`src/rtl/lock_seq_ctrl.sv`:
```
// Combination-lock sequencer: collects keypad digits, compares them against the
// stored code, counts failed attempts and enforces a timed lockout.
module lock_seq_ctrl #(
    parameter int                      NUM_DIGITS     = 6,
    parameter int                      MAX_FAILS      = 3,
    parameter int                      LOCKOUT_CYCLES = 16,
    parameter logic [4*NUM_DIGITS-1:0] DEFAULT_CODE   = 24'h123456
) (
    input  logic                                 clock,
    input  logic                                 reset,
    input  logic [3:0]                           digit_in,
    input  logic                                 digit_valid,
    input  logic                                 relock,
    input  logic                                 cfg_we,
    input  logic [4*NUM_DIGITS-1:0]              cfg_code,
    output logic [1:0]                           msg_sel,
    output logic [$clog2(NUM_DIGITS+1)-1:0]      entry_cnt,
    output logic [3:0]                           last_digit,
    output logic                                 digit_err,
    output logic [$clog2(MAX_FAILS+1)-1:0]       fail_cnt,
    output logic                                 cfg_ack
);

    localparam int CW = 4 * NUM_DIGITS;
    localparam int EW = $clog2(NUM_DIGITS + 1);
    localparam int FW = $clog2(MAX_FAILS + 1);
    localparam int TW = (LOCKOUT_CYCLES > 1) ? $clog2(LOCKOUT_CYCLES) : 1;

    typedef enum logic [1:0] {
        CLOSED  = 2'd0,
        OPEN    = 2'd1,
        ERROR   = 2'd2,
        LOCKOUT = 2'd3
    } state_t;

    state_t          state, state_n;
    logic [EW-1:0]   entry_n;
    logic [3:0]      last_n;
    logic            err_n;
    logic [FW-1:0]   fail_n;
    logic            ack_n;
    logic            match, match_n;
    logic [TW-1:0]   timer, timer_n;
    logic [CW-1:0]   code, code_n;
    logic [3:0]      code_nib;
    logic            match_acc;
    logic [FW-1:0]   fail_inc;

    function automatic logic all_bcd(input logic [CW-1:0] c);
        logic ok;
        ok = 1'b1;
        for (int i = 0; i < NUM_DIGITS; i++) begin
            if (c[4*i +: 4] > 4'd9) ok = 1'b0;
        end
        return ok;
    endfunction

    assign msg_sel = state;

    // The first digit of an attempt is compared against the most significant nibble.
    always_comb begin
        code_nib = 4'h0;
        for (int i = 0; i < NUM_DIGITS; i++) begin
            if (entry_cnt == EW'(NUM_DIGITS - 1 - i)) code_nib = code[4*i +: 4];
        end
    end

    assign match_acc = match & (digit_in == code_nib);
    assign fail_inc  = (fail_cnt < FW'(MAX_FAILS)) ? fail_cnt + FW'(1) : fail_cnt;

    always_ff @(posedge clock) begin
        if (!reset) begin
            state      <= CLOSED;
            entry_cnt  <= '0;
            last_digit <= 4'h0;
            digit_err  <= 1'b0;
            fail_cnt   <= '0;
            cfg_ack    <= 1'b0;
            match      <= 1'b1;
            timer      <= '0;
            code       <= DEFAULT_CODE;
        end else begin
            state      <= state_n;
            entry_cnt  <= entry_n;
            last_digit <= last_n;
            digit_err  <= err_n;
            fail_cnt   <= fail_n;
            cfg_ack    <= ack_n;
            match      <= match_n;
            timer      <= timer_n;
            code       <= code_n;
        end
    end

    always_comb begin
        state_n = state;
        entry_n = entry_cnt;
        last_n  = last_digit;
        err_n   = 1'b0;
        fail_n  = fail_cnt;
        ack_n   = 1'b0;
        match_n = match;
        timer_n = timer;
        code_n  = code;
        case (state)
            CLOSED: begin
                if (relock) begin
                    entry_n = '0;
                    match_n = 1'b1;
                end else if (digit_valid) begin
                    if (digit_in > 4'd9) begin
                        err_n = 1'b1;
                    end else begin
                        last_n = digit_in;
                        if (entry_cnt == EW'(NUM_DIGITS - 1)) begin
                            // Attempt complete: verdict only now, never early.
                            entry_n = '0;
                            match_n = 1'b1;
                            if (match_acc) begin
                                state_n = OPEN;
                                fail_n  = '0;
                            end else begin
                                fail_n = fail_inc;
                                if (fail_inc == FW'(MAX_FAILS)) begin
                                    state_n = LOCKOUT;
                                    timer_n = TW'(LOCKOUT_CYCLES - 1);
                                end else begin
                                    state_n = ERROR;
                                end
                            end
                        end else begin
                            entry_n = entry_cnt + EW'(1);
                            match_n = match_acc;
                        end
                    end
                end
            end
            OPEN: begin
                if (relock) begin
                    state_n = CLOSED;
                    match_n = 1'b1;
                end else if (cfg_we && all_bcd(cfg_code)) begin
                    code_n = cfg_code;
                    ack_n  = 1'b1;
                end
            end
            ERROR: begin
                if (relock) state_n = CLOSED;
            end
            LOCKOUT: begin
                if (timer == '0) begin
                    state_n = CLOSED;
                    fail_n  = '0;
                end else begin
                    timer_n = timer - TW'(1);
                end
            end
            default: state_n = CLOSED;
        endcase
    end

endmodule

```
`config.mk`:
```
export PLATFORM = asap7
export DESIGN_NAME = lock_seq_ctrl
export DESIGN_NICKNAME = d
export VERILOG_FILES = /design/src/rtl/lock_seq_ctrl.sv
export SDC_FILE = /design/constraint.sdc
export NUM_CORES = 1
export LEC_CHECK = 0
export BUFFER_PORTS_ARGS = -buffer_cell BUFx2_ASAP7_75t_R
export CAP_MARGIN = 20
export CORE_MARGIN = 1
export CORE_UTILIZATION = 30
export CORNER = WC
export DETAILED_ROUTE_END_ITERATION = 6
export SETUP_SLACK_MARGIN = 10.0
export SYNTH_ARGS = -nofsm -noshare
export SYNTH_HDL_FRONTEND = slang
export SYNTH_SLANG_ARGS = --single-unit
```
`constraint.sdc`:
```
# times in ps, capacitances in fF
create_clock -name clock -period 1230 [get_ports clock]
set_clock_uncertainty 10 [all_clocks]
set_input_delay 184.5 -clock clock [delete_from_list [all_inputs] [get_ports clock]]
set_output_delay 184.5 -clock clock [all_outputs]
set_load 5 [all_outputs]
```
Word level (Yosys, flattened, before mapping)
Index checks and enable logic that the tools add are counted.

$add $sub $neg: 3. Magnitude comparators: 8. Equal/unequal tests: 23. Muxes and demuxes: 50. Bitwise gates (word level): 7. Reduce and logical (&&, ||, !) cells: 17.

Operator list (count): $mux W4 (13); $gt A4 B4 Y1 const B (7); $mux W2 (13); $ne A2 B2 Y1 const B (10); $mux W1 (16); $mux W3 (4); $reduce_and A6 Y1 (2); $pmux W4 S2 (1); $reduce_and A4 Y1 (2); $reduce_and A8 Y1 (1); $eq A2 B2 Y1 const B (3); $eq A3 B2 Y1 const B (2); $eq A3 B3 Y1 const B (2); $ne A3 B3 Y1 const B (2); $not A1 Y1 (6); $pmux W2 S3 (1); $reduce_and A3 Y1 (2); $reduce_bool A2 Y1 (3); $eq A4 B4 Y1 (1); $logic_not A4 Y1 (1); $pmux W2 S2 (1); $reduce_or A4 Y1 (1); $sub A4 B1 Y4 const B (1); $add A3 B1 Y3 const B (1); other kinds (12) (12).

Bits in registers: 42. Input bits: 33. Output and inout bits: 13. Word-level logic and storage cells: 117.

Longest topological paths before layout
Gate-level depths: netlist (run 1).

Depth in word-level cells: 15. Mapped depth: 11. Mapped depth without buffers: 7.

Worst setup path after synthesis (run 1)
Ideal clock, no wire load.

Kind: input to register. From: input port cfg_code[14]. To: register code[0]. Library setup time: 8.5 ps. Arrival: 536.1 ps. Required time: 1211.5 ps. Setup slack: 675.4 ps. Stages: 7. Path buffers: 3. Cells stage by stage: OA21x2 > OR4x1 > OR4x1 > BUFx3 > BUFx2 > OA211x2 > BUFx2.

Word-level cells in the longest chain between the ends: 8.

Ends and longest elaborated chain: start, declared (RTL line 15) `input logic [4*NUM_DIGITS-1:0] cfg_code,`; $gt A4 B4 Y1 (RTL line 53) `if (c[4*i +: 4] > 4'd9) ok = 1'b0;`; $mux W1 (3 in a row) (RTL line 53); $mux W1 (RTL line 139) `if (relock) begin`; $mux W1 (RTL line 105) `case (state)`; $logic_and A1 B1 Y1 (RTL line 142) `end else if (cfg_we && all_bcd(cfg_code)) begin`; $reduce_and A3 Y1 (no source line); end signal, assigned (RTL line 91) `code <= code_n;`; end, declared (RTL line 44) `logic [CW-1:0] code, code_n;`.

No other way between the ends. The select of a mux whose other input is x is not followed. A chain may end at the register's enable or synchronous reset.

Final worst setup path (run 1)
From: register state[0], in the netlist msg_sel[0]. To: register code[2].

Word-level cells in the longest chain between the ends: 2.

Ends and longest elaborated chain: start, declared (RTL line 36) `state_t state, state_n;`; start signal, assigned (RTL line 83) `state <= state_n;`; $eq A2 B1 Y1 (RTL line 105); $reduce_and A3 Y1 (no source line).

No other way between the ends.

==> results of run 1 <==
[power by group through the flow]
stage | Combinational (uW) | Clock (uW) | Sequential, uW
after floorplan | 5.77 | 0 | 33.6
after detailed placement | 7.30 | 0 | 33.8
after global routing | 7.63 | 19.4 | 32.4
after CTS | 7.31 | 18.4 | 32.4
final | 7.25 | 18.2 | 32.5
after global placement | 7.28 | 0 | 33.8
[Yosys cell counts (all sizes together)]
cell type	count	area [um^2]
AOI21	4	0.4666
AOI221	1	0.2041
AND5	3	0.3499
OA21	18	1.837
BUF	41	3.776
AO21	22	1.925
XOR2	1	0.1604
NOR2	5	0.4374
OR5	1	0.1166
OR4	6	0.6124
OR2	18	1.575
OA211	22	2.566
NAND2	34	2.974
AND2	10	0.8748
AND4	6	0.6124
OA22	1	0.1458
XNOR2	6	0.9914
INV	21	1.064
AND3	5	0.4374
OR3	13	1.137
DFFHQN	42	12.25
AO32	4	0.4666
OAI21	5	0.5832
[how the worst max path moves through the flow]
stage                       startpoint        to  slack [ps]  cells after the start
after global routing        msg_sel[0]   code[2]         574                      7
after detailed placement  cfg_code[13]  code[23]         531                      7
after floorplan           cfg_code[14]   code[0]         675                      7
after CTS                   msg_sel[0]  code[12]         608                      7
after global placement    cfg_code[14]   code[3]         539                      7
final                       msg_sel[0]   code[2]         598                      7
[flip-flops by register name, summed over array words and instances (netlist names)]
name        count
msg_sel         2
match           1
cfg_ack         1
last_digit      4
code           24
fail_cnt        2
entry_cnt       3
digit_err       1
timer           4
[kinds of logic after synthesis]
group | Yosys count
and+or+nand+nor | 101
AOI/OAI and AO/OA | 77
buffers and inverters | 62
DFF | 42
xor gates and xnor gates | 7
[worst max-delay path, cell delays in order, from the launching register on]
cell and delay, ps:
DFFHQNx1 120, INVx2 27, NAND2x1 30, OR3x1 48, OR4x1 133, BUFx2 139
OR2x2 63, AO21x1 28
[layout make-up]
cell class                 count  area (um^2)
clock inverter                 2       0.1458
timing repair buffer          46        3.353
tap                           80        2.333
inverter                      21        1.064
clock buffer                   6       0.6269
fill                         566        78.98
multi-input combinational    185        18.47
sequential                    42        12.25
[metrics by stage]
step / util (%) / power [uW]
final: 32.62 / 57.86
after global routing: 32.62 / 59.45
after CTS: 32.62 / 58.19
after detailed placement: 31.97 / 41.08
after global placement: 31.97 / 41.06
after floorplan: - / 39.38
[per-layer routing]
metal  vias up  GRT usage [%]  wire [um]
M1         989              -          -
M2        1271          12.26        299
M3         120          9.647        307
M4          26          2.248         63
M5           0          1.474         24
M6           0              0          0
M7           -              0          0
==> summary.txt, run 1 <==
Slew Viols, Final - 0
HPWL Detailed - 518.2 um
Static Leak - 0.5096 uW
Post-CTS setup buffer count - 0
Core Box Area - 117.2 um^2
Vias - 2406
Sequential element share of the synthesized area - 34.44%
Xor-xnor portion of the synthesized cell area - 3.239%
Vias in the first global route - 2316
Logic pwr share - 12.5%
Placed cell area - 37.47 um^2
Worst R2R Setup Slack - 598 ps
Via/cell ratio - 6.298
Rows - 40
Req. time, crit path - 1283 ps
Status - completed
Worst Hold Depth - 2
PD cells - 1513 nW/um^2
Fraction of layout cells with a size suffix above 1 - 43.71%
Post-DR wirelength/cell - 1.819 um
Hold WC Path Type - flip-flop to flip-flop
Post-synthesis simple-gate area fraction - 25.67%
DP Worst Slack - 530.7 ps
Syn Area/Cell - 0.1230 um^2
Sequential share of power - 56.1%
Hold Vio Cnt, Final - 0
Switch Pwr - 14.48 uW
Max Cap Viol - 0
Synthesized flop and latch total - 42
Setup violators final - 0
TritonCTS clock tree - built
Main combinational cell family by area after synthesis - simple AND/OR/NAND/NOR gates
Clk sinks - 42
GR Overflow Total - 0
DRC errors left - 0
Ys Warns - 1
Post-route ant nets - 0
Final worst-path cycle share - 51.40%
CP Max Fanout - 28
Setup TNS - 0 ps
Clock Tree Buf Depth - 2
Design Area, Final - 38.24 um^2
Io pins - 46
Placed cell count - 374
Final WL - 695 um
I/O Buffers - 45
Synthesized Nets - 322
Clock power share - 31.4%
CTS Buf Count - 5
First-pass GRT wire length - 1120 um
Htree depth - 2
RSZ-0062 raised after global routing - false
Reg2reg start - msg_sel[0]
Most frequent cells in the layout - 46 x BUFx2, 42 x DFFHQNx1, 34 x NAND2x1
Largest net degree at the start of global routing - 36
Clock root buffer - BUFx4
Gr usage total - 5.228%
Worst vdd ir - 0.5540 mV
Post-layout nets - 334
Pint - 42.87 uW
FF-to-FF path depth - 7
Worst setup SP type - flip-flop
Worst-Margin Slew - 252.9 ps
Crit end category - flip-flop
Worst-skew pair later-pin latency - 83 ps
Die height - 12.89 um
R2R Path End - code[2]
Antenna cell count - 0
Post-synthesis adder-cell area fraction - 0%
Reg clk slew, reported paths - 41 ps
Initial Utilization - 30.34%
Slew HR - 20.96%
Post-synthesis compound-gate area fraction - 23.04%
Period minus WS final - 632.2 ps
Post-cts hold buffer count - 0
DR iter-0 viols - 63
Max Fclk - 1582 MHz
Gate Count Post-Synth - 289
WHS Endpoint - code[13]
Hold Crit Start - code[13]
Most common cell after layout, fill and taps aside - BUFx2
Switching power share of the total - 25.02%
Worst Path Arrival - 685 ps
Post-synth cell types - 31
Area Growth Syn to Fin - 7.543%
CP Class - flip-flop to flip-flop
Post-Layout Cell Count - 382
Setup ws final - 597.8 ps
Routability cong. - 0.5366
Cell area after synthesis - 35.56 um^2
Cts repair resizes - 0
Die width - 12.89 um
Die Area - 166.1 um^2
Worst hold slack - 94.85 ps
DR pass1 iterations - 4
(Power assumes the default switching activity.)
==> run 2: changes to the inputs <==
==> constraint.sdc (replaced) <==
# times in ps, capacitances in fF
create_clock -name clock -period 585 [get_ports clock]
set_clock_uncertainty 10 [all_clocks]
set_input_delay 87.75 -clock clock [delete_from_list [all_inputs] [get_ports clock]]
set_output_delay 87.75 -clock clock [all_outputs]
set_load 5 [all_outputs]
==> run 2 against run 1 <==
Net effect:
- clock power increased to 3.0 times the previous value
- cell count increased by 0.52%
- via count is 1.6% higher
- core utilization increased by 0.55 points
- sequential power is 110% higher
- die area did not move
- critical endpoint is now fail_cnt[1]
- register-to-register slack worse by 550 ps
- first-iteration DRC count shrank 7.9%
- highest routed layer unchanged
- flip-flop and latch count is the same
- clock-buffer cell count is 1 higher
==> summary.txt, run 2 (synthesis results as in run 1) <==
Post-Layout Cell Count - 384
Static Leak - 0.5250 uW
Number of cells on the critical path - 7
R2R Path End - fail_cnt[1]
Worst-skew pair later-pin latency - 83 ps
Post-cts hold buffer count - 0
Reg2reg start - entry_cnt[2]
First-pass GRT wire length - 1096 um
Setup violators final - 0
Largest net degree at the start of global routing - 36
Number of flip-flops in the largest register - 24
Crit end category - flip-flop
Max Cap Viol - 0
Post-DR wirelength/cell - 1.771 um
CTS Buf Count - 5
Io pins - 46
Worst vdd ir - 1.679 mV
Gr usage total - 5.114%
Worst setup SP type - flip-flop
RSZ-0062 raised after global routing - false
Die width - 12.89 um
Worst Path Arrival - 614 ps
Worst Setup EP - fail_cnt[1]
Post-layout nets - 336
Slew Viols, Final - 0
Placed cell count - 376
Clock Tree Buf Depth - 2
Worst-Margin Slew - 184.4 ps
DRC errors left - 0
FF-to-FF path depth - 7
Antenna cell count - 0
Final worst-path cycle share - 92.69%
Post-CTS setup buffer count - 0
Hold Vio Cnt, Final - 0
Req. time, crit path - 656 ps
DR pass1 iterations - 3
Die Area - 166.1 um^2
Via/cell ratio - 6.365
Max Fclk - 1844 MHz
Max stage delay on crit path - 143 ps
Setup TNS - 0 ps
Final WL - 680 um
PD cells - 3562 nW/um^2
Post-route ant nets - 0
Rows - 40
Worst R2R Setup Slack - 43 ps
Fillers - 615
GR Overflow Total - 0
Most common cell after layout, fill and taps aside - BUFx2
TritonCTS clock tree - built
Initial Utilization - 30.34%
DR iter-0 viols - 58
Slowest CP cell - DFFHQNx1
Cts repair resizes - 0
Slew HR - 42.38%
Die height - 12.89 um
CP Class - flip-flop to flip-flop
CP top delay family - simple AND/OR/NAND/NOR gates
Vias - 2444
WP buf/inv - 1
Most flops, register - code
Status - completed
Most frequent cells in the layout - 47 x BUFx2, 42 x DFFHQNx1, 34 x NAND2x1
Reg clk slew, reported paths - 40 ps
Top flop regs - code (24), last_digit (4), timer (4)
Fraction of layout cells with a size suffix above 1 - 44.08%
Crit. Startpoint - entry_cnt[2]
Htree depth - 2
Core Box Area - 117.2 um^2
Routability cong. - 0.5410
Vias in the first global route - 2334
Clock root buffer - BUFx4
Period minus WS final - 542.2 ps
Worst path cell trace - INVx2 > OR3x1 > AND3x1 > OA21x2 > XNOR2x2 > OR5x1 > AO32x1
CP Max Fanout - 12
Clk sinks - 42
I/O Buffers - 45
Hold WC Path Type - input pin to flip-flop
HPWL Detailed - 520 um
Area Growth Syn to Fin - 9.347%
-- run 2: changes by cell type in the layout (fill, tap and decap cells not counted), sizes merged --
cell and change:
BUF +3, INV -1
-- run 2: power breakdown --
| group | leakage (uW) | internal, uW | switching, uW | total (uW) |
|---|---|---|---|---|
| sequential | 0.114 | 67.2 | 0.453 | 67.8 |
| combinational | 0.386 | 7.24 | 7.54 | 15.2 |
| clock | 0.0242 | 32.0 | 23.5 | 55.5 |
| total | 0.525 | 106 | 31.5 | 139 |
-- run 2: worst reg2reg max path, stage by stage, from the launching register on --
cell and delay (ps):
DFFHQNx1 143, INVx2 56, OR3x1 54, AND3x1 26
OA21x2 36, XNOR2x2 39, OR5x1 112, AO32x1 67
-- run 2: area by class of cell --
| class | instances | area (um^2) | share of cell area (%) |
|---|---|---|---|
| sequential | 42 | 12.25 | 31.50 |
| clock inverter | 1 | 0.1021 | 0.2625 |
| multi-input combinational | 185 | 18.47 | 47.51 |
| inverter | 21 | 1.064 | 2.737 |
| tap | 80 | 2.333 | 5.999 |
| timing repair buffer | 48 | 3.514 | 9.036 |
| clock buffer | 7 | 1.152 | 2.962 |
-- run 2: layer usage --
metal	vias up	wire, um	track usage (%)
M6	0	0	0
M2	1320	290	12.05
M1	994	-	-
M7	-	0	0
M5	0	19	1.349
M4	27	56	2.321
M3	103	314	9.370
-- run 2: worst min-delay path by stage --
stage,from,to,depth (start not counted)
2_1_floorplan,digit_valid,digit_err,1
3_3_place_gp,code[13],code[13],2
3_5_place_dp,code[13],code[13],2
4_1_cts,digit_valid,digit_err,2
5_1_grt,digit_valid,digit_err,2
6_report,digit_valid,digit_err,2
-- run 2: stage by stage --
step                setup slack [ps]  total power (uW)  hold WS, ps  area, um^2  utilization [%]
detailed placement             47.20             85.91        93.89       37.63            32.10
floorplan                      66.09             82.19        90.28       35.56                -
CTS                            41.38             139.6        31.93       38.88            33.17
global route                   28.25             142.1        30.24       38.88            33.17
finish                         42.77             138.5        32.74       38.88            33.17
global placement               51.89             85.87        95.05       37.63            32.10
==> run 3: changes to the inputs <==
==> constraint.sdc (replaced) <==
# times in ps, capacitances in fF
create_clock -name clock -period 585 [get_ports clock]
set_clock_uncertainty 10 [all_clocks]
set_input_delay 117 -clock clock [delete_from_list [all_inputs] [get_ports clock]]
set_output_delay 117 -clock clock [all_outputs]
set_load 5 [all_outputs]
==> run 3 against run 2 <==
Net effect:
- non-clock buffer count unchanged
- hold slack improved by 31 ps
- routed wire length shrank 1.9%
- design area fell by 0.41%
- critical path depth unchanged
- power down 4.2%
- cell count stayed put
- die area unchanged
- via count is 1.8% lower
- highest routed layer unchanged
==> summary.txt, run 3 (synthesis results as in run 1) <==
Status - completed
Post-route ant nets - 0
CTS Buf Count - 5
CP Class - flip-flop to flip-flop
Slew Viols, Final - 0
Pint - 101.9 uW
Final worst-path cycle share - 92.50%
Routability cong. - 0.5414
Max Cap Viol - 0
DRC errors left - 0
Antenna cell count - 0
Clock power share - 37.5%
WP buf/inv - 1
Number of flip-flops in the largest register - 24
Clock root buffer - BUFx4
Setup TNS - 0 ps
Htree depth - 2
Hold Vio Cnt, Final - 0
Worst-Margin Slew - 185.1 ps
Hold WC Path Type - input pin to flip-flop
Design Area, Final - 38.72 um^2
Via/cell ratio - 6.250
I/O Buffers - 45
Worst Path Arrival - 611 ps
Vias in the first global route - 2256
Post-DR wirelength/cell - 1.737 um
WL M2 - 286 um
Worst-skew pair later-pin latency - 83 ps
Final WL - 667 um
Post-layout nets - 336
Clk sinks - 42
Post-cts hold buffer count - 0
Switching power share of the total - 22.86%
CP top delay family - simple AND/OR/NAND/NOR gates
Sequential share of power - 51.1%
TritonCTS clock tree - built
RSZ-0062 raised after global routing - false
Die height - 12.89 um
Die width - 12.89 um
Static Leak - 0.5210 uW
Largest net degree at the start of global routing - 36
Die Area - 166.1 um^2
Fraction of layout cells with a size suffix above 1 - 44.08%
HPWL Detailed - 514.6 um
Req. time, crit path - 654 ps
Slew HR - 42.15%
GR Overflow Total - 0
Setup violators final - 0
Final Util - 33.03%
Core Box Area - 117.2 um^2
Slowest CP cell - DFFHQNx1
Vias - 2400
Gr usage total - 4.981%
Worst path cell trace - INVx6 > AND2x2 > OA211x2 > OR3x1 > XOR2x2 > OR5x1 > AO32x1
DR iter-0 viols - 65
Most frequent cells in the layout - 48 x BUFx2, 42 x DFFHQNx1, 34 x NAND2x1
Max stage delay on crit path - 136 ps
First-pass GRT wire length - 1057 um
DR pass1 iterations - 3
M4 routed WL - 58 um
Cts repair resizes - 0
Top flop regs - code (24), last_digit (4), timer (4)
Clock Tree Buf Depth - 2
Switch Pwr - 30.34 uW
Post-CTS setup buffer count - 0
Crit end category - flip-flop
Most common cell after layout, fill and taps aside - BUFx2
Total chip power - 132.7 uW
Most flops, register - code
M3 wire length - 301 um
Initial Utilization - 30.34%
Max Fclk - 1848 MHz
Worst vdd ir - 2.070 mV
Worst setup SP type - flip-flop
Io pins - 46
CP Max Fanout - 12
Rows - 40
Area Growth Syn to Fin - 8.896%
Logic pwr share - 11.4%
Placed cell area - 37.63 um^2
Period minus WS final - 541.1 ps
PD cells - 3427 nW/um^2
Reg clk slew, reported paths - 38 ps
-- run 3: changes by cell type in the layout (fill, tap and decap cells not counted) --
| cell | delta |
|---|---|
| BUFx10 | -1 |
| BUFx2 | +1 |
| INVx3 | +1 |
| INVx5 | -1 |
-- run 3: layout make-up --
| cell class | count | area, um^2 |
|---|---|---|
| inverter | 21 | 1.064 |
| tap | 80 | 2.333 |
| clock buffer | 7 | 1.021 |
| multi-input combinational | 185 | 18.47 |
| sequential | 42 | 12.25 |
| timing repair buffer | 48 | 3.514 |
| clock inverter | 1 | 0.07290 |
| fill | 596 | 78.50 |
-- run 3: path summary, 6_finish.rpt --
check | start | to | slack (ps) | cells past startpoint
setup / recovery | entry_cnt[1] | fail_cnt[1] | 44 | 7
hold / removal | digit_valid | digit_err | 64 | 2
setup reg to reg | entry_cnt[1] | fail_cnt[1] | 44 | 7
hold reg to reg | code[13] | code[13] | 94 | 2
-- run 3: routing by layer --
| layer | part of all wire, % | up-vias | GRT usage [%] |
|---|---|---|---|
| M3 | 45 | 120 | 8.889 |
| M7 | 0 | - | 0 |
| M4 | 8.7 | 24 | 2.272 |
| M1 | - | 994 | - |
| M5 | 3.0 | 0 | 1.399 |
| M6 | 0 | 0 | 0 |
| M2 | 43 | 1262 | 11.92 |
-- run 3: power groups by stage --
stage | logic (uW) | clock network [uW] | registers, uW
floorplan | 11.6 | 0 | 70.5
global placement | 15.2 | 0 | 70.6
detailed placement | 15.2 | 0 | 70.6
CTS | 15.3 | 50.6 | 67.8
global route | 15.9 | 52.9 | 67.8
finish | 15.1 | 49.8 | 67.8
-- run 3: stage by stage --
| step | cells | hold slack, ps | setup slack [ps] |
|---|---|---|---|
| after floorplan | 289 | 91.30 | 66.09 |
| after CTS | 384 | 62.59 | 42.42 |
| after detailed placement | 376 | 93.83 | 48.15 |
| final | 384 | 63.86 | 43.89 |
| after global routing | 384 | 60.58 | 28.46 |
| after global placement | 376 | 94.99 | 53.39 |
